[src/rtl/neuron_mac_ctrl_act.sv]
// -----------------------------------------------------------------------------
// neuron_mac_ctrl_act
//
// Per-neuron helper for one node of a fully connected layer. It holds two
// independent functions:
//   1. MAC iteration counter. It counts the MAC-step acknowledge pulses and
//      raises a sticky done flag once all N_INPUTS products have been
//      accumulated. After that flag is set the count holds at N_INPUTS and
//      further pulses are ignored until reset, so the count never wraps.
//   2. Activation unit. This is purely combinational. It maps the signed
//      fixed-point pre-activation z_value to the activation a.
//
// Build option (macro NN_ACT_RELU_EN):
//   undefined : hard sigmoid,
//               a = clamp((z >>> 2) + HALF, 0, ONE),
//               where HALF = 1 << (FRAC_BITS-1) and ONE = 1 << FRAC_BITS.
//   defined   : ReLU, a = (z < 0) ? 0 : z, with no upper clamp.
//   The counter is the same in both builds.
//
// Parameters:
//   N_INPUTS  : neuron fan-in, the number of acks before done (>= 1).
//   DATA_W    : width of the signed z_value / a datapath.
//   FRAC_BITS : fractional bits of the two's-complement fixed-point format.
//
// Ports:
//   clk      in   system clock. All state changes happen on the rising edge.
//   rst      in   synchronous, active-high reset. It wins over ack.
//   ack      in   one-cycle pulse for each completed multiply-accumulate step.
//   ack_mac  out  registered, sticky "all inputs accumulated" flag.
//   count    out  number of accepted ack pulses, 0..N_INPUTS.
//   z_value  in   signed pre-activation value.
//   a        out  signed activation result. It is combinational from z_value.
// -----------------------------------------------------------------------------
module neuron_mac_ctrl_act #(
  parameter int N_INPUTS  = 2,
  parameter int DATA_W    = 8,
  parameter int FRAC_BITS = 4,
  localparam int CNT_W    = $clog2(N_INPUTS + 1)
) (
  input  logic                     clk,
  input  logic                     rst,
  input  logic                     ack,
  output logic                     ack_mac,
  output logic [CNT_W-1:0]         count,
  input  logic signed [DATA_W-1:0] z_value,
  output logic signed [DATA_W-1:0] a
);

  // ---------------------------------------------------------------------------
  // MAC iteration counter
  // ---------------------------------------------------------------------------
  localparam logic [CNT_W-1:0] LAST_BEFORE_DONE = CNT_W'(N_INPUTS - 1);

  logic [CNT_W-1:0] count_q, count_d;
  logic             ack_mac_q, ack_mac_d;

  // NOTE: every signal assigned in always_comb gets a default value first.
  // This keeps a path that does not assign it from inferring a latch.
  always_comb begin
    count_d   = count_q;
    ack_mac_d = ack_mac_q;
    // Once done is set it gates further pulses. That is what makes
    // count saturate at N_INPUTS instead of wrapping.
    if (ack && !ack_mac_q) begin
      count_d = count_q + CNT_W'(1);
      // Done rises on the same edge that count reaches N_INPUTS.
      if (count_q == LAST_BEFORE_DONE) begin
        ack_mac_d = 1'b1;
      end
    end
  end

  // NOTE: sequential state is updated with non-blocking assignments only.
  // Every flop then samples the value from before the edge.
  always_ff @(posedge clk) begin
    if (rst) begin
      count_q   <= '0;
      ack_mac_q <= 1'b0;
    end else begin
      count_q   <= count_d;
      ack_mac_q <= ack_mac_d;
    end
  end

  assign count   = count_q;
  assign ack_mac = ack_mac_q;

  // ---------------------------------------------------------------------------
  // Activation unit (combinational)
  // ---------------------------------------------------------------------------
`ifdef NN_ACT_RELU_EN

  // ReLU: the sign bit alone decides between zero and pass-through.
  always_comb begin
    a = z_value;
    if (z_value[DATA_W-1]) begin
      a = '0;
    end
  end

`else

  localparam logic signed [DATA_W:0] HALF_S = (DATA_W + 1)'(1 << (FRAC_BITS - 1));
  localparam logic signed [DATA_W:0] ONE_S  = (DATA_W + 1)'(1 << FRAC_BITS);

  logic signed [DATA_W:0] z_ext;
  logic signed [DATA_W:0] z_shr;
  logic signed [DATA_W:0] sum;

  // The sum is computed one bit wider than the datapath, so adding HALF
  // to the shifted value cannot overflow before the clamp.
  assign z_ext = {z_value[DATA_W-1], z_value};
  // Arithmetic shift. It truncates toward minus infinity, e.g. -5 >>> 2 = -2.
  assign z_shr = z_ext >>> 2;
  assign sum   = z_shr + HALF_S;

  always_comb begin
    a = sum[DATA_W-1:0];
    if (sum < 0) begin
      a = '0;
    end else if (sum > ONE_S) begin
      a = ONE_S[DATA_W-1:0];
    end
  end

`endif

endmodule

[config.mk]
export PLATFORM = ihp-sg13g2
export DESIGN_NAME = neuron_mac_ctrl_act
export DESIGN_NICKNAME = d
export VERILOG_FILES = /design/src/rtl/neuron_mac_ctrl_act.sv
export SDC_FILE = /design/constraint.sdc
export NUM_CORES = 1
export LEC_CHECK = 0
export BUFFER_PORTS_ARGS = -buffer_cell sg13g2_buf_2
export CAP_MARGIN = 20
export CELL_PAD_IN_SITES_DETAIL_PLACEMENT = 1
export CELL_PAD_IN_SITES_GLOBAL_PLACEMENT = 2
export CORE_AREA = 22 22 85 88
export CTS_BUF_LIST = sg13g2_buf_2 sg13g2_buf_4 sg13g2_buf_8
export DETAILED_ROUTE_END_ITERATION = 6
export DIE_AREA = 0 0 107 110
export GPL_TIMING_DRIVEN = 0
export HOLD_SLACK_MARGIN = 0.12
export PLACE_DENSITY = 0.48
export RECOVER_POWER = 100
export SYNTH_ARGS = -nofsm -noshare
export SYNTH_HDL_FRONTEND = slang
export SYNTH_SLANG_ARGS = --single-unit
[constraint.sdc]
create_clock -name clk -period 1.8 [get_ports clk]
set_clock_uncertainty 0.1 [all_clocks]
set_input_delay 0.36 -clock clk [delete_from_list [all_inputs] [get_ports clk]]
set_output_delay 0.36 -clock clk [all_outputs]
set_load 0.02 [all_outputs]
[ihp-sg13g2_excerpts/config.mk]
# From ihp-sg13g2/config.mk (excerpt)
# A value set with ?= is a default, which the design's own settings replace.
export DONT_USE_CELLS += \
sg13g2_lgcp_1 \
sg13g2_sighold \
sg13g2_slgcp_1 \
sg13g2_dfrbp_2
export CORE_MARGIN ?= 17.5
export PLACE_DENSITY ?= 0.65
export MIN_ROUTING_LAYER    ?= Metal2
export MAX_ROUTING_LAYER    ?= Metal5
[ihp-sg13g2_excerpts/tech.lef]
# From ihp-sg13g2/lef/sg13g2_tech.lef (excerpt)
LAYER Metal1
  TYPE ROUTING ;
  DIRECTION HORIZONTAL ;
  PITCH 0.42 ;
  WIDTH 0.16 ;
END Metal1
LAYER Metal2
  TYPE ROUTING ;
  DIRECTION VERTICAL ;
  PITCH 0.48 ;
  WIDTH 0.20 ;
END Metal2
LAYER Metal3
  TYPE ROUTING ;
  DIRECTION HORIZONTAL ;
  PITCH 0.42 ;
  WIDTH 0.20 ;
END Metal3
LAYER Metal4
  TYPE ROUTING ;
  DIRECTION VERTICAL ;
  PITCH 0.48 ;
  WIDTH 0.20 ;
END Metal4
LAYER Metal5
  TYPE ROUTING ;
  DIRECTION HORIZONTAL ;
  PITCH 0.42 ;
  WIDTH 0.20 ;
END Metal5
# From ihp-sg13g2/lef/sg13g2_stdcell.lef (excerpt)
SITE CoreSite
  CLASS CORE ;
  SIZE 0.48 BY 3.78 ;
END CoreSite
[ihp-sg13g2_excerpts/setRC.tcl]
# From ihp-sg13g2/setRC.tcl (excerpt)
# kohm/um and pF/um, for estimates until the routed wires are extracted.
set_layer_rc -layer Metal2 -resistance 2.53519E-03 -capacitance 1.69121E-04
set_layer_rc -layer Metal3 -resistance 1.54329E-03 -capacitance 1.82832E-04
set_layer_rc -layer Metal4 -resistance 6.31424E-04 -capacitance 1.66454E-04
set_layer_rc -layer Metal5 -resistance 6.84051E-04 -capacitance 8.57431E-05
set_wire_rc -signal -resistance 2.07259E-03 -capacitance 1.73072E-04
set_wire_rc -clock -resistance 2.48603E-03 -capacitance 1.44812E-04
[ihp-sg13g2_excerpts/cells.lib]
/* Parts of the Liberty data used for synthesis and timing (excerpt, values as in the source).
   Cells: for some kinds of gate, the type with the most instances after synthesis (run 1). It also
   covers part of the worst setup path after layout (run 1). Some of that path's arcs have their
   delay table, in full. Further tables are examples, with their first few index points only.
   Everything else is left out. */
/* ihp-sg13g2/lib/sg13g2_stdcell_typ_1p20V_25C.lib */
library (sg13g2_stdcell_typ_1p20V_25C) {
  delay_model : table_lookup;
  capacitive_load_unit (1,pf);
  leakage_power_unit : "1pW";
  time_unit : "1ns";
  voltage_unit : "1V";
  nom_temperature : 25;
  nom_voltage : 1.2;
  operating_conditions (sg13g2_stdcell_typ_1p20V_25C) {
    process : 1;
    temperature : 25;
    voltage : 1.2;
  }
  lu_table_template (TIMING_DELAY_7x7ds1) {
    variable_1 : input_net_transition;
    variable_2 : total_output_net_capacitance;
  }
  power_lut_template (passive_POWER_7x1ds1) {
    variable_1 : input_transition_time;
  }
  cell (sg13g2_and2_1) {
    area : 9.072;
    cell_leakage_power : 137.61;
    pin (X) {
      direction : "output";
      function : "(A*B)";
      timing () {
        related_pin : "B";
        timing_sense : positive_unate;
        timing_type : combinational;
        cell_rise (TIMING_DELAY_7x7ds1) {
          index_1 ("0.0186, 0.0966, 0.174, 0.3294, 0.6408, 1.263, 2.5074");
          index_2 ("0.001, 0.0234, 0.039, 0.0648, 0.108, 0.18, 0.3");
          values ( \
            "0.0708644, 0.139707, 0.183297, 0.254913, 0.374553, 0.573992, 0.906072", \
            "0.101782, 0.171414, 0.21506, 0.286705, 0.406499, 0.60576, 0.938076", \
            "0.12286, 0.19369, 0.237393, 0.309169, 0.428788, 0.628273, 0.960245", \
            "0.153264, 0.226618, 0.270243, 0.341977, 0.461873, 0.661303, 0.993491", \
            "0.194895, 0.275986, 0.319144, 0.390797, 0.510158, 0.709518, 1.04161", \
            "0.249501, 0.343695, 0.388548, 0.460117, 0.57928, 0.778562, 1.11102", \
            "0.321032, 0.436225, 0.485923, 0.559083, 0.679413, 0.879465, 1.2122" \
          );
        }
      }
    }
    pin (A) {
      direction : "input";
      capacitance : 0.00254256;
      rise_capacitance : 0.00254437;
      fall_capacitance : 0.00254074;
    }
    pin (B) {
      direction : "input";
      capacitance : 0.00253612;
      rise_capacitance : 0.0025895;
      fall_capacitance : 0.00248274;
    }
  }
  cell (sg13g2_buf_1) {
    area : 7.2576;
    cell_leakage_power : 110.317;
    pin (X) {
      direction : "output";
      function : "A";
    }
    pin (A) {
      direction : "input";
      capacitance : 0.00226339;
      rise_capacitance : 0.00229273;
      fall_capacitance : 0.00223405;
    }
  }
  cell (sg13g2_dfrbpq_1) {
    area : 48.9888;
    cell_leakage_power : 510.516;
    pin (Q) {
      direction : "output";
      function : "IQ";
    }
    pin (CLK) {
      direction : "input";
      capacitance : 0.00276968;
      rise_capacitance : 0.00296935;
      fall_capacitance : 0.00253673;
      internal_power () {
        rise_power (passive_POWER_7x1ds1) {
          index_1 ("0.0186, 0.0966, 0.174");
          values ( \
            "0.0110468, 0.0106605, 0.0106869" \
          );
        }
      }
    }
    pin (D) {
      direction : "input";
      capacitance : 0.00141962;
      rise_capacitance : 0.00140953;
      fall_capacitance : 0.00142972;
    }
    pin (RESET_B) {
      direction : "input";
      capacitance : 0.00508666;
      rise_capacitance : 0.00509659;
      fall_capacitance : 0.00507838;
    }
    ff (IQ,IQN) {
      clear : "RESET_B'";
      clocked_on : "CLK";
      next_state : "D";
    }
  }
  cell (sg13g2_nand2b_1) {
    area : 9.072;
    pin (Y) {
      direction : "output";
      function : "!(!A_N*B)";
      timing () {
        related_pin : "A_N";
        timing_sense : positive_unate;
        timing_type : combinational;
        cell_rise (TIMING_DELAY_7x7ds1) {
          index_1 ("0.0186, 0.0966, 0.174, 0.3294, 0.6408, 1.263, 2.5074");
          index_2 ("0.001, 0.0234, 0.039, 0.0648, 0.108, 0.18, 0.3");
          values ( \
            "0.0520899, 0.117563, 0.161084, 0.23316, 0.35317, 0.5536, 0.887144", \
            "0.0854411, 0.151485, 0.195193, 0.267197, 0.387421, 0.587662, 0.921631", \
            "0.106475, 0.173123, 0.216762, 0.288729, 0.409, 0.609352, 0.943071", \
            "0.136113, 0.205001, 0.248552, 0.320037, 0.440378, 0.640785, 0.97438", \
            "0.176159, 0.251246, 0.294552, 0.365985, 0.48575, 0.68581, 1.01954", \
            "0.230913, 0.318409, 0.361631, 0.432675, 0.552261, 0.75204, 1.08467", \
            "0.301708, 0.409804, 0.456663, 0.529058, 0.649462, 0.848381, 1.18183" \
          );
        }
      }
    }
    pin (A_N) {
      direction : "input";
      capacitance : 0.00224218;
      rise_capacitance : 0.0022721;
      fall_capacitance : 0.00221226;
    }
    pin (B) {
      direction : "input";
      capacitance : 0.00302537;
      rise_capacitance : 0.00314371;
      fall_capacitance : 0.00290704;
    }
  }
  cell (sg13g2_nand3b_1) {
    area : 12.7008;
    cell_leakage_power : 134.524;
    pin (Y) {
      direction : "output";
      function : "!(!A_N*B*C)";
    }
    pin (A_N) {
      direction : "input";
      capacitance : 0.00222256;
      rise_capacitance : 0.00225252;
      fall_capacitance : 0.00219259;
    }
    pin (B) {
      direction : "input";
      capacitance : 0.00297309;
      rise_capacitance : 0.00307879;
      fall_capacitance : 0.00286738;
    }
    pin (C) {
      direction : "input";
      capacitance : 0.00298984;
      rise_capacitance : 0.00311115;
      fall_capacitance : 0.00286853;
    }
  }
  cell (sg13g2_nor2_1) {
    area : 7.2576;
    cell_leakage_power : 82.9235;
    pin (Y) {
      direction : "output";
      function : "!(A+B)";
    }
    pin (A) {
      direction : "input";
      capacitance : 0.00304068;
      rise_capacitance : 0.00301218;
      fall_capacitance : 0.00306918;
    }
    pin (B) {
      direction : "input";
      capacitance : 0.00291906;
      rise_capacitance : 0.00299277;
      fall_capacitance : 0.00284534;
    }
  }
  cell (sg13g2_nor3_2) {
    area : 16.3296;
    pin (Y) {
      direction : "output";
      function : "!(A+B+C)";
      timing () {
        related_pin : "A";
        timing_sense : negative_unate;
        timing_type : combinational;
        cell_rise (TIMING_DELAY_7x7ds1) {
          index_1 ("0.0186, 0.0966, 0.174, 0.3294, 0.6408, 1.263, 2.5074");
          index_2 ("0.001, 0.0468, 0.078, 0.1296, 0.216, 0.36, 0.6");
          values ( \
            "0.0698204, 0.274513, 0.411829, 0.638429, 1.01783, 1.65016, 2.70379", \
            "0.0948904, 0.301871, 0.439684, 0.66699, 1.04692, 1.67923, 2.73304", \
            "0.109775, 0.323608, 0.461461, 0.688967, 1.06903, 1.70201, 2.75691", \
            "0.128533, 0.362803, 0.502901, 0.731004, 1.11134, 1.74478, 2.79978", \
            "0.149125, 0.428172, 0.57874, 0.814054, 1.19694, 1.83053, 2.88534", \
            "0.168562, 0.527175, 0.698296, 0.957682, 1.35908, 2.00138, 3.05584", \
            "0.199321, 0.666973, 0.881741, 1.18385, 1.63132, 2.31513, 3.39595" \
          );
        }
      }
    }
    pin (A) {
      direction : "input";
      capacitance : 0.00575969;
      rise_capacitance : 0.00569391;
      fall_capacitance : 0.00582547;
    }
    pin (B) {
      direction : "input";
      capacitance : 0.0057518;
      rise_capacitance : 0.00575015;
      fall_capacitance : 0.00575344;
    }
    pin (C) {
      direction : "input";
      capacitance : 0.00557185;
      rise_capacitance : 0.00574315;
      fall_capacitance : 0.00540054;
    }
  }
}
Word-level counts from Yosys, hierarchy flattened
Cells that the tools add are included.
{ "totals": {"register_bits": 3, "latchBits": 0, "ram_bits": 0, "rom_bits": 0, "input_bits": 11, "output_inout_bits": 11, "mem_count": 0} }
{ "classes": {"add_sub_neg": 2, "n_mul": 0, "div": 0, "n_lt_le_gt_ge": 2, "eq_ne": 1, "n_shift": 0, "muxes": 2, "bitwise_logic": 0, "reduce_logical": 3} }
{ "op_table": {"columns": ["operator", "n"], "rows": [
  ["$mux 8", 2],
  ["$add 6x5->7 const B", 1],
  ["$gt 7x6->1 const B", 1],
  ["$lt 7x1->1 const B", 1],
  ["$add 2x1->2 const B", 1],
  ["$eq 2x1->1 const B", 1],
  ["$reduce_and 2->1", 1],
  ["$logic_and 1x1->1", 1],
  ["$logic_not 1->1", 1]
]} }

Longest topological paths before layout
Gate-level depths: netlist (run 1).
{ "logic_depth": {"depth_word": 4, "ltp_mapped": 3, "depth_no_buf": 3} }

Least setup slack after synthesis (run 1)
Ideal clock, no wire load.
{ "synth_path": {"path_kind": "input -> output", "from": "in z_value[7]", "to": "out a[0]", "t_arrival_ps": 787, "required_time_ps": 1340, "slack_ps": 553, "stages": 3, "n_path_buf": 0, "cell_sequence": "nor3_2 > nand2b_1 > and2_1"} }
{ "synth_between": {"elab_chain_cells": 4, "word_cells_on_any_way": 5} }
{ "synth_rtl": {"columns": ["item", "line", "source"], "rows": [
  ["start, declared", "45", "input logic signed [DATA_W-1:0] z_value,"],
  ["$add 6x5->7 (*)", "115", "assign sum = z_shr + HALF_S;"],
  ["$gt 7x6->1", "121", "end else if (sum > ONE_S) begin"],
  ["$mux 8", "121", null],
  ["$mux 8 (*)", "119", "if (sum < 0) begin"],
  ["end, declared", "46", "output logic signed [DATA_W-1:0] a"]
]} }
Mark *: on every way between the ends. The rest lies on a longest branch, timed or not.

Final worst setup path (run 1)
{ "layout_path": {"from": "in z_value[7]", "to": "out a[1]"} }
Same word-level chain as after synthesis.

Use of the excerpt's cells after synthesis (run 1)
{ "synth_cells_by_type": {"columns": ["cell", "n", "total_area_um2"], "rows": [
  ["nor2_1", 4, 29.0],
  ["dfrbpq_1", 3, 147.0],
  ["and2_1", 3, 27.2],
  ["buf_1", 3, 21.8],
  ["nand3b_1", 2, 25.4],
  ["nor3_2", 1, 16.3],
  ["nand2b_1", 1, 9.1],
  ["types not in the excerpt (8)", 8, 76.2],
  ["all cells", 25, 352.0]
]} }

Cell delays on the worst setup path of the routed design (run 1)
Extracted parasitics: loads include the wires, and delays are computed at the effective capacitance, not at the whole load.
{ "layout_launch": {"path_kind": "input -> output", "input_arrival_ns": 0.3600} }
{ "layout_arcs": {"columns": ["cell", "pins", "edges", "input_wire_delay_ns", "in_slew_ns", "fanout", "load_cap_pF", "arc_delay_ns", "t_out_ns"], "rows": [
  ["buf_2", "A->X", "fall->fall", 0.0001, 0.0001, 3, 0.0151, 0.0712, 0.4313],
  ["nor3_2", "A->Y", "fall->rise", 0.0002, 0.0346, 2, 0.0066, 0.0999, 0.5313],
  ["nand2b_1", "A_N->Y", "rise->rise", 0.0000, 0.0774, 3, 0.0119, 0.1093, 0.6407],
  ["and2_1", "B->X", "rise->rise", 0.0002, 0.0662, 1, 0.0030, 0.0959, 0.7367],
  ["buf_1", "A->X", "rise->rise", 0.0000, 0.0269, 1, 0.0258, 0.1254, 0.8621]
]} }
{ "layout_path_end": {"t_arrival_ns": 0.8626, "required_time_ns": 1.3400, "slack_ns": 0.4774} }

==> impl_results.md, run 1 <==
- RSZ-0062 raised after global routing: no
- Die ar.: 11800 um^2
- Crit end category: output pin
- Hold Crit Class: reg -> reg
- CTS sink count: 3
- Cts bufs inserted: 3
- DP Area: 526 um^2
- Synth unique cells: 15
- Mapped Area: 352 um^2
- DR pass1 iterations: 2
- Power Total: 0.000199 W
- Vias: 207
- Slew Limit Headroom: 0.956
- Xor/xnor share of the synthesized area: 0.0825
- Min cycle time layout: 1.32 ns
- Critical path class: in -> out
- Rows: 17
- Combinational family with the most area after synthesis: simple AND/OR/NAND/NOR gates
- Worst-path clk slew: 0.03 ns
- Worst-Skew Late Latency: 0.14 ns
- GPL Wtd Cong: 0.545
- Finished Cell Area: 543 um^2
- GRT Util Overall: 0.0138
- Residual DRC: 0
- Root Driver: buf_2
- Setup TNS Final: 0 ns
- CTS Buffer Depth: 2
- FMAX: 0.756 GHz
- Diodes inserted: 0
- Routed vias/inst: 4.22
- Warnings from Yosys: 1
- Synthesized instance count: 25
- Largest net degree at the start of global routing: 5
- Final setup viols: 0
- Setup bufs post-CTS: 0
- Starting density of the core: 0.0871
- Detailed placement HPWL: 954 um
- Iter 0 DRT Violations: 2
- N_taps: 0
- Die width: 107 um
- VDD IR max: 0.325 mV
- Fin nets: 61
- CTS resizes: 0
- Fin. Hold Viols: 0
- Yosys reg bits: 3
- GRT overflow: 0
- CTS tree: done
- Depth of the CTS H-tree: 1
- Register area share after synthesis: 0.418
- # port buffers: 16
- Total of max-cap violations: 0
- Post-Route WL: 1080 um
- Die Height: 110 um
- DRT antenna net count: 0
- Worst-path fanout max: 3
- Crit path required time: 1.34 ns
- Routed WL per cell: 22.0 um
- Initial antenna violation count: 0
- Compound-cell area share of the yosys netlist: 0.0258
- Status: finished, final reports clean
- Simple-Gate Fraction of Synth Area: 0.356
- Slew Limit Fails: 0
- Max-fanout violation count: 0
- Worst-Margin Slew: 0.111 ns
- Pwr dens: 368 nW/um^2
- Avg Inst Size Synth: 14.1 um^2
- Worst Path Arrival: 0.86 ns
- CTS hold repair buffers: 0
- Crit start category: input port
- Period Utilization, post-route: 0.735
- First-pass GRT wire length: 1600 um
- Core area: 4040 um^2
- IO Pins: 22
- Mux contribution to synthesized area: 0
- Share of layout cells above drive strength 1: 0.224
- Vias in the first global route: 236
- Layout area overhead: 54.1%
- Leak: 212 nW
through the flow:
step / instances / utilization / hold WS, ns / worst slack, ns
finish: 49 / 0.134 / 0.210 / 0.477
global route: 49 / 0.134 / 0.251 / 0.424
CTS: 49 / 0.138 / 0.222 / 0.498
detailed placement: 45 / 0.130 / 0.213 / 0.500
global placement: 45 / 0.130 / 0.204 / 0.496
floorplan: 29 / - / 0.239 / 0.553
critical path, stage by stage:
cell	delay, ns
buf_2	0.07
nor3_2	0.10
nand2b_1	0.11
and2_1	0.10
buf_1	0.13
cells by family (layout without fill, tap and decap cells):
kind of cell | after synthesis | in the layout
compound gates | 1 | 1
xor+xnor | 2 | 2
buf+inv | 4 | 24
flops | 3 | 3
other cells | 2 | 6
simple gates | 13 | 13
cell usage in the layout, fill, tap and decap left out, drive strengths merged:
master  Yosys  final
a21oi       1      1
and2        3      3
buf         3     22
dfrbpq      3      3
inv         1      2
nand2b      1      1
nand3       1      1
nand3b      2      2
nor2        4      4
nor2b       1      1
nor3        1      1
tiehi       1      3
tielo       1      3
xnor2       1      1
xor2        1      1
area by class of cell:
cell class | instances | area [um^2]
Sequential cell | 3 | 147
Timing Repair Buffer | 16 | 129
Tie cell | 6 | 43.5
Multi-Input combinational cell | 16 | 163
Fill cell | 340 | 3500
Inverter | 1 | 5.44
Buffer | 3 | 21.8
Clock buffer | 3 | 27.2
Clock inverter | 1 | 5.44
flip-flops by register name, summed over array words and instances (netlist names):
register,flops
count,2
ack_mac,1
worst paths after layout:
check | startpoint | endpoint | slack [ns] | cells after the start
setup / recovery | z_value[7] | a[1] | 0.48 | 5
hold / removal | ack_mac | ack_mac | 0.21 | 2
setup reg to reg | count[0] | count[1] | 1.07 | 3
hold reg to reg | ack_mac | ack_mac | 0.21 | 2
routing by layer:
layer,track usage,up-vias,wire length [um]
Metal1,-,118,-
Metal2,0.0233,89,378
Metal3,0.0309,0,701
Metal4,0,0,0
Metal5,0,-,0
report_power, final:
group | switching (W) | internal (W)
logic | 0.0000226 | 0.0000171
clock network | 0.0000221 | 0.0000341
registers | 0.00000383 | 0.0000995
synthesized netlist by cell type (all sizes together):
master / count / area [um^2]
nand2b: 1 / 9.07
nor2b: 1 / 9.07
xor2: 1 / 14.5
nand3: 1 / 9.07
nor2: 4 / 29.0
dfrbpq: 3 / 147
xnor2: 1 / 14.5
a21oi: 1 / 9.07
tielo: 1 / 7.26
tiehi: 1 / 7.26
buf: 3 / 21.8
and2: 3 / 27.2
nor3: 1 / 16.3
nand3b: 2 / 25.4
inv: 1 / 5.44
(Power assumes the default switching activity.)
==> run 2, diff against run 1 <==
ABC_AREA = 1   (was unset)
PLACE_DENSITY = 0.5   (was 0.48)
clock period = 1.3 ns   (was 1.8 ns; I/O delays follow)
==> run 2 against run 1 <==
Via count fell by 8.2%. Design area rose by 2.3%. Non-clock buffer count did not move. Synthesized cell count rose by 16%. Hold slack got worse by 0.051 ns. Die area did not move. Total power rose by 38%. Sequential power rose by 37%. Worst setup slack got worse by 0.23 ns. Critical path type unchanged.
==> impl_results.md, run 2 <==
- Rows: 17 (unchanged)
- CTS hold repair buffers: 0 (unchanged)
- Reg area: 147 um^2 (unchanged)
- Worst-path clk slew: 0.03 ns (about the same)
- Layout area overhead: 48.5% (was 54.1%)
- Worst path max stage delay: 0.15 ns (was 0.13 ns)
- CTS Buffer Depth: 2 (unchanged)
- FMAX: 0.950 GHz
- Crit path required time: 0.94 ns (was 1.34 ns)
- Top-count cell post-synth: inv_1 (was nor2_1)
- Iter 0 DRT Violations: 12 (was 2)
- GRT Util Overall: 0.0150 (was 0.0138)
- Root Driver: buf_2 (unchanged)
- Die width: 107 um (unchanged)
- DR WL Metal4: 0 um (unchanged)
- Min cycle time layout: 1.05 ns
- Max reg flops: 2 (unchanged)
- Fin nets: 65 (was 61)
- Metal3 wire length: 307 um (was 701 um)
- Worst-path fanout max: 4 (was 3)
- VDD IR max: 1.80 mV (was 0.325 mV)
- Crit start category: input port (unchanged)
- Diodes inserted: 0 (unchanged)
- Synth unique cells: 14 (was 15)
- Hold_sp: rst (was ack_mac)
- First-pass GRT wire length: 1640 um (was 1600 um)
- Post-synth top cells: inv_1 (5), nor3_1 (4), buf_1 (3), dfrbpq_1 (3), nor2_1 (3) (was nor2_1 (4), and2_1 (3), buf_1 (3), dfrbpq_1 (3), nand3b_1 (2))
- Yosys top cell by area: dfrbpq_1 (unchanged)
- Cts bufs inserted: 3 (unchanged)
- Post-Route WL: 1100 um (was 1080 um)
- Total of max-cap violations: 0 (unchanged)
- Final setup viols: 0 (unchanged)
- Pwr dens: 496 nW/um^2 (was 368 nW/um^2)
- Clk network pwr share: 0.277 (was 0.283)
- Crit end category: output pin (unchanged)
- Sw Ratio: 0.245 (was 0.243)
- Vias in the first global route: 223 (was 236)
- Power Total: 0.000275 W (was 0.000199 W)
- Synth top area cells: dfrbpq_1 (39%), nor3_1 (9.7%), a21oi_2 (7.8%) (was dfrbpq_1 (42%), nor2_1 (8.2%), and2_1 (7.7%))
- Die ar.: 11800 um^2 (unchanged)
- Pint: 0.000207 W (was 0.000151 W)
- GPL Wtd Cong: 0.457 (was 0.545)
- Register area share after synthesis: 0.393 (was 0.418)
- Warnings from Yosys: 1 (unchanged)
- N_taps: 0 (unchanged)
- IO Pins: 22 (unchanged)
- Largest net degree at the start of global routing: 5 (unchanged)
- Commonest cells after routing, fill and taps aside: buf_1 (11), buf_2 (11), inv_1 (6) (was buf_1 (12), buf_2 (10), nor2_1 (4))
- Residual DRC: 0 (unchanged)
- Fillers: 339 (was 340)
- Vias: 190 (was 207)
- Synth top area share: 0.393 (was 0.418)
- Status: finished, final reports clean (unchanged)
- CTS resizes: 0 (unchanged)
- Setup bufs post-CTS: 0 (unchanged)
- Routed WL per cell: 20.8 um (was 22.0 um)
- Reg power frac: 0.514 (was 0.518)
- Fin. Hold Viols: 0 (unchanged)
- CP Cell Sequence: buf_2, nor2_1, nor2_1, nor3_1, buf_1 (was buf_2, nor3_2, nand2b_1, and2_1, buf_1)
- Depth of the CTS H-tree: 1 (unchanged)
- Yosys reg bits: 3 (unchanged)
- Mapped Area: 374 um^2 (was 352 um^2)
- Starting density of the core: 0.0925 (was 0.0871)
- Worst-Margin Slew: 0.140 ns (was 0.111 ns)
- Reg-to-reg startpoint: count[0] (unchanged)
- Layout Cells excl Fill: 53 (was 49)
- Logic pwr share: 0.210 (was 0.199)
- Crit path max-delay cell type: buf_1 (unchanged)
- Detailed placement HPWL: 1010 um (was 954 um)
- # port buffers: 16 (unchanged)
- Synth Flop Type: dfrbpq_1 (unchanged)
- Most frequent CP cell: nor2_1
- Slew Limit Headroom: 0.944 (was 0.956)
- DRT antenna net count: 0 (unchanged)
- Leak: 211 nW (was 212 nW)
- Worst-Skew Late Latency: 0.13 ns (was 0.14 ns)
- Setup TNS Final: 0 ns (unchanged)
- CTS tree: done (unchanged)
- DR pass1 iterations: 2 (unchanged)
- Pre-CTS setup slack: 0.256 ns (was 0.500 ns)
- GRT overflow: 0 (unchanged)
- Initial antenna violation count: 0 (unchanged)
- Hold Crit Class: in -> reg (was reg -> reg)
- Share of layout cells above drive strength 1: 0.245 (was 0.224)
- Top sig layer: Metal3 (unchanged)
- Placed cells: 49 (was 45)
- Avg Inst Size Synth: 12.9 um^2 (was 14.1 um^2)
- Cell count of the worst hold path: 2 (unchanged)
- CTS sink count: 3 (unchanged)
- Critical path class: in -> out (unchanged)
- Core area: 4040 um^2 (unchanged)
- Synthesized instance count: 29 (was 25)
- Cells on worst reg2reg path: 3 (unchanged)
- Slew Limit Fails: 0 (unchanged)
- Die Height: 110 um (unchanged)
- Area occupied by multi-input gates: 152 um^2 (was 163 um^2)
- Period Utilization, post-route: 0.809
- Final worst slack: 0.248 ns (was 0.477 ns)
- Routed vias/inst: 3.58 (was 4.22)
- CP Launch Point: z_value[6] (was z_value[7])
- Worst Path Arrival: 0.69 ns (was 0.86 ns)
- P_sw: 0.0000675 W (was 0.0000485 W)
- WL Metal2: 796 um (was 378 um)
- RSZ-0062 raised after global routing: no (unchanged)
- Max-fanout violation count: 0 (unchanged)
## run 2: cell types whose count changed in the layout (fill, tap and decap cells not counted)
| cell | before | now |
|---|---|---|
| nor3_1 | 0 | 4 |
| buf_2 | 10 | 11 |
| and2_1 | 3 | 0 |
| inv_1 | 2 | 6 |
| nor2b_1 | 1 | 2 |
| nor2_1 | 4 | 3 |
| buf_1 | 12 | 11 |
| a21oi_2 | 0 | 2 |
| nor3_2 | 1 | 0 |
| xor2_1 | 1 | 0 |
| nand2_1 | 0 | 2 |
| nand2b_1 | 1 | 0 |
| nand3b_1 | 2 | 0 |
## run 2: area by class of cell
| type | instances | area share |
|---|---|---|
| Buffer | 3 | 0.0392 |
| Tie cell | 6 | 0.0784 |
| Multi-Input combinational cell | 16 | 0.275 |
| Timing Repair Buffer | 16 | 0.235 |
| Clock inverter | 1 | 0.00980 |
| Sequential cell | 3 | 0.265 |
| Clock buffer | 3 | 0.0490 |
| Inverter | 5 | 0.0490 |
## run 2: cells by family after synthesis
family / count (synthesis) / synth area share
DFF: 3 / 0.393
other: 2 / 0.0388
and+or+nand+nor: 12 / 0.296
buffers and inverters: 8 / 0.131
xor gates and xnor gates: 1 / 0.0388
AOI/OAI and AO/OA: 3 / 0.102
## run 2: worst max-delay path: cells and delay by family
family | cells | cell delay [ns]
buffers and inverters | 2 | 0.22
AND/OR/NAND/NOR | 3 | 0.22
## run 2: power groups by stage
stage	Combinational, W	Sequential (W)	Clock, W
6_report	0.0000577	0.000141	0.0000761
5_1_grt	0.0000648	0.000142	0.0000878
4_1_cts	0.0000660	0.000142	0.0000780
3_5_place_dp	0.0000657	0.000143	0
3_3_place_gp	0.0000656	0.000144	0
2_1_floorplan	0.0000325	0.000148	0
## run 2: stage by stage
step | util | hold slack [ns] | instance area, um^2
floorplan | - | 0.210 | 403
global placement | 0.136 | 0.227 | 548
detailed placement | 0.136 | 0.225 | 548
CTS | 0.144 | 0.159 | 581
global route | 0.137 | 0.157 | 555
finish | 0.137 | 0.160 | 555
## run 2: metal layers
metal / up-vias / global-route usage
Metal1: 129 / -
Metal2: 61 / 0.0478
Metal3: 0 / 0.0159
Metal4: 0 / 0
Metal5: - / 0
## run 2: path summary, 6_finish.rpt
path,slack [ns],to
hold reg to reg,0.21,count[1]
setup / recovery,0.25,a[2]
setup reg to reg,0.57,count[1]
hold / removal,0.16,ack_mac
==> run 3, diff against run 2 <==
clock period = 1.1 ns   (was 1.3 ns; I/O delays follow)
==> run 3 against run 2 <==
Clock-buffer cell count did not move. Total power rose by 20%. Via count rose by 2.6%. Global-route usage did not move. Cell count rose by 1.9%. Hold slack improved by 0.064 ns. Register-to-register slack got worse by 0.16 ns. Critical path depth did not move. Worst setup slack got worse by 0.12 ns. Highest routed layer unchanged. First-iteration DRC count did not move. Sequential power rose by 19%. Critical endpoint unchanged.
==> impl_results.md, run 3 (synthesis gave the netlist of run 2 again) <==
- Status: finished, final reports clean (unchanged)
- Slew Limit Fails: 0 (unchanged)
- RSZ-0062 raised after global routing: no (unchanged)
- Period Utilization, post-route: 0.884
- Pint: 0.000249 W (was 0.000207 W)
- Total of max-cap violations: 0 (unchanged)
- Depth of the CTS H-tree: 1 (unchanged)
- Clk network pwr share: 0.273 (was 0.277)
- Slew Limit Headroom: 0.944 (unchanged)
- GPL Wtd Cong: 0.457 (unchanged)
- VDD IR max: 2.12 mV (was 1.80 mV)
- Fin. Hold Viols: 0 (unchanged)
- Setup bufs post-CTS: 0 (unchanged)
- Crit end category: output pin (unchanged)
- Share of layout cells above drive strength 1: 0.259 (was 0.245)
- GRT overflow: 0 (unchanged)
- Power Total: 0.000330 W (was 0.000275 W)
- Iter 0 DRT Violations: 12 (unchanged)
- Vias in the first global route: 229 (was 223)
- Root Driver: buf_2 (unchanged)
- CTS Buffer Depth: 2 (unchanged)
- Rows: 17 (unchanged)
- Die Height: 110 um (unchanged)
- Die width: 107 um (unchanged)
- Finished Cell Area: 575 um^2 (was 555 um^2)
- First-pass GRT wire length: 1650 um (was 1640 um)
- Fin nets: 66 (was 65)
- Worst-Skew Late Latency: 0.13 ns (about the same)
- Vias: 195 (was 190)
- Max-fanout violation count: 0 (unchanged)
- Core area: 4040 um^2 (unchanged)
- Pwr dens: 574 nW/um^2 (was 496 nW/um^2)
- Diodes inserted: 0 (unchanged)
- Routed vias/inst: 3.61 (was 3.58)
- GRT Util Overall: 0.0150 (unchanged)
- DP Area: 548 um^2 (unchanged)
- Critical path class: in -> out (unchanged)
- Die ar.: 11800 um^2 (unchanged)
- DR pass1 iterations: 2 (unchanged)
- IO Pins: 22 (unchanged)
- Worst-path fanout max: 4 (unchanged)
- Cts bufs inserted: 3 (unchanged)
- Worst Path Arrival: 0.65 ns (was 0.69 ns)
- CTS resizes: 0 (unchanged)
- Detailed placement HPWL: 1010 um (unchanged)
- Commonest non-fill, non-tap cell in the layout: buf_1
- Setup TNS Final: 0 ns (unchanged)
- Routed WL per cell: 20.5 um (was 20.8 um)
- Initial antenna violation count: 0 (unchanged)
- Logic pwr share: 0.219 (was 0.210)
- Min cycle time layout: 0.972 ns
- Commonest cells after routing, fill and taps aside: buf_1 (12), buf_2 (10), inv_1 (6) (was buf_1 (11), buf_2 (11), inv_1 (6))
- # port buffers: 16 (unchanged)
- CTS sink count: 3 (unchanged)
- FMAX: 1.03 GHz
- Largest net degree at the start of global routing: 5 (unchanged)
- Worst-Margin Slew: 0.140 ns (unchanged)
- Starting density of the core: 0.0925 (unchanged)
- CTS hold repair buffers: 1 (was 0)
- Reg power frac: 0.509 (was 0.514)
- Hold Crit Class: reg -> reg (was in -> reg)
- FF-to-FF setup slack: 0.41 ns (was 0.57 ns)
- Crit path required time: 0.78 ns (was 0.94 ns)
- Residual DRC: 0 (unchanged)
- Post-Route WL: 1110 um (was 1100 um)
- DRT antenna net count: 0 (unchanged)
- Sw Ratio: 0.246 (was 0.245)
- Final setup viols: 0 (unchanged)
- Leak: 210 nW (was 211 nW)
- Worst-path clk slew: 0.03 ns (about the same)
- Max reg flops: 2 (unchanged)
- Crit start category: input port (unchanged)
- N_taps: 0 (unchanged)
- P_sw: 0.0000810 W (was 0.0000675 W)
- CTS tree: done (unchanged)
- Fin Hold WS: 0.224 ns (was 0.160 ns)
- Layout area overhead: 53.9% (was 48.5%)
[run 3: path summary, 6_finish.rpt]
check / from / endpoint / depth (start not counted)
min reg2reg: count[1] / count[1] / 2
max reg2reg: count[0] / ack_mac / 3
max: z_value[6] / a[2] / 5
min: count[1] / count[1] / 2
[run 3: cell type report]
cell class	instances	area, um^2
Buffer	3	21.8
Clock buffer	3	27.2
Clock inverter	1	5.44
Fill cell	339	3470
Inverter	5	27.2
Multi-Input combinational cell	16	158
Sequential cell	3	147
Tie cell	6	43.5
Timing Repair Buffer	17	145
[run 3: power by group through the flow]
stage	Combinational (W)	Clock, W	Sequential, W
3_3_place_gp	0.0000775	0	0.000170
5_1_grt	0.0000803	0.000104	0.000169
3_5_place_dp	0.0000776	0	0.000169
2_1_floorplan	0.0000384	0	0.000175
4_1_cts	0.0000802	0.0000922	0.000168
6_report	0.0000721	0.0000900	0.000168
[run 3: per-layer routing]
layer	wire [um]	GRT usage	up-vias
Metal5	0	0	-
Metal4	0	0	0
Metal3	304	0.0159	0
Metal2	801	0.0478	64
Metal1	-	-	131
[run 3: per-stage QoR]
step,std cells,utilization,setup slack (ns)
floorplan,33,-,0.160
global route,54,0.142,0.0780
detailed placement,49,0.136,0.136
global placement,49,0.136,0.140
finish,54,0.142,0.128
CTS,54,0.148,0.136
[run 3: critical path, cell delays in order]
cell and delay, ns:
buf_2 0.07, nor2_1 0.06, nor2_1 0.07, nor3_1 0.09
buf_1 0.15
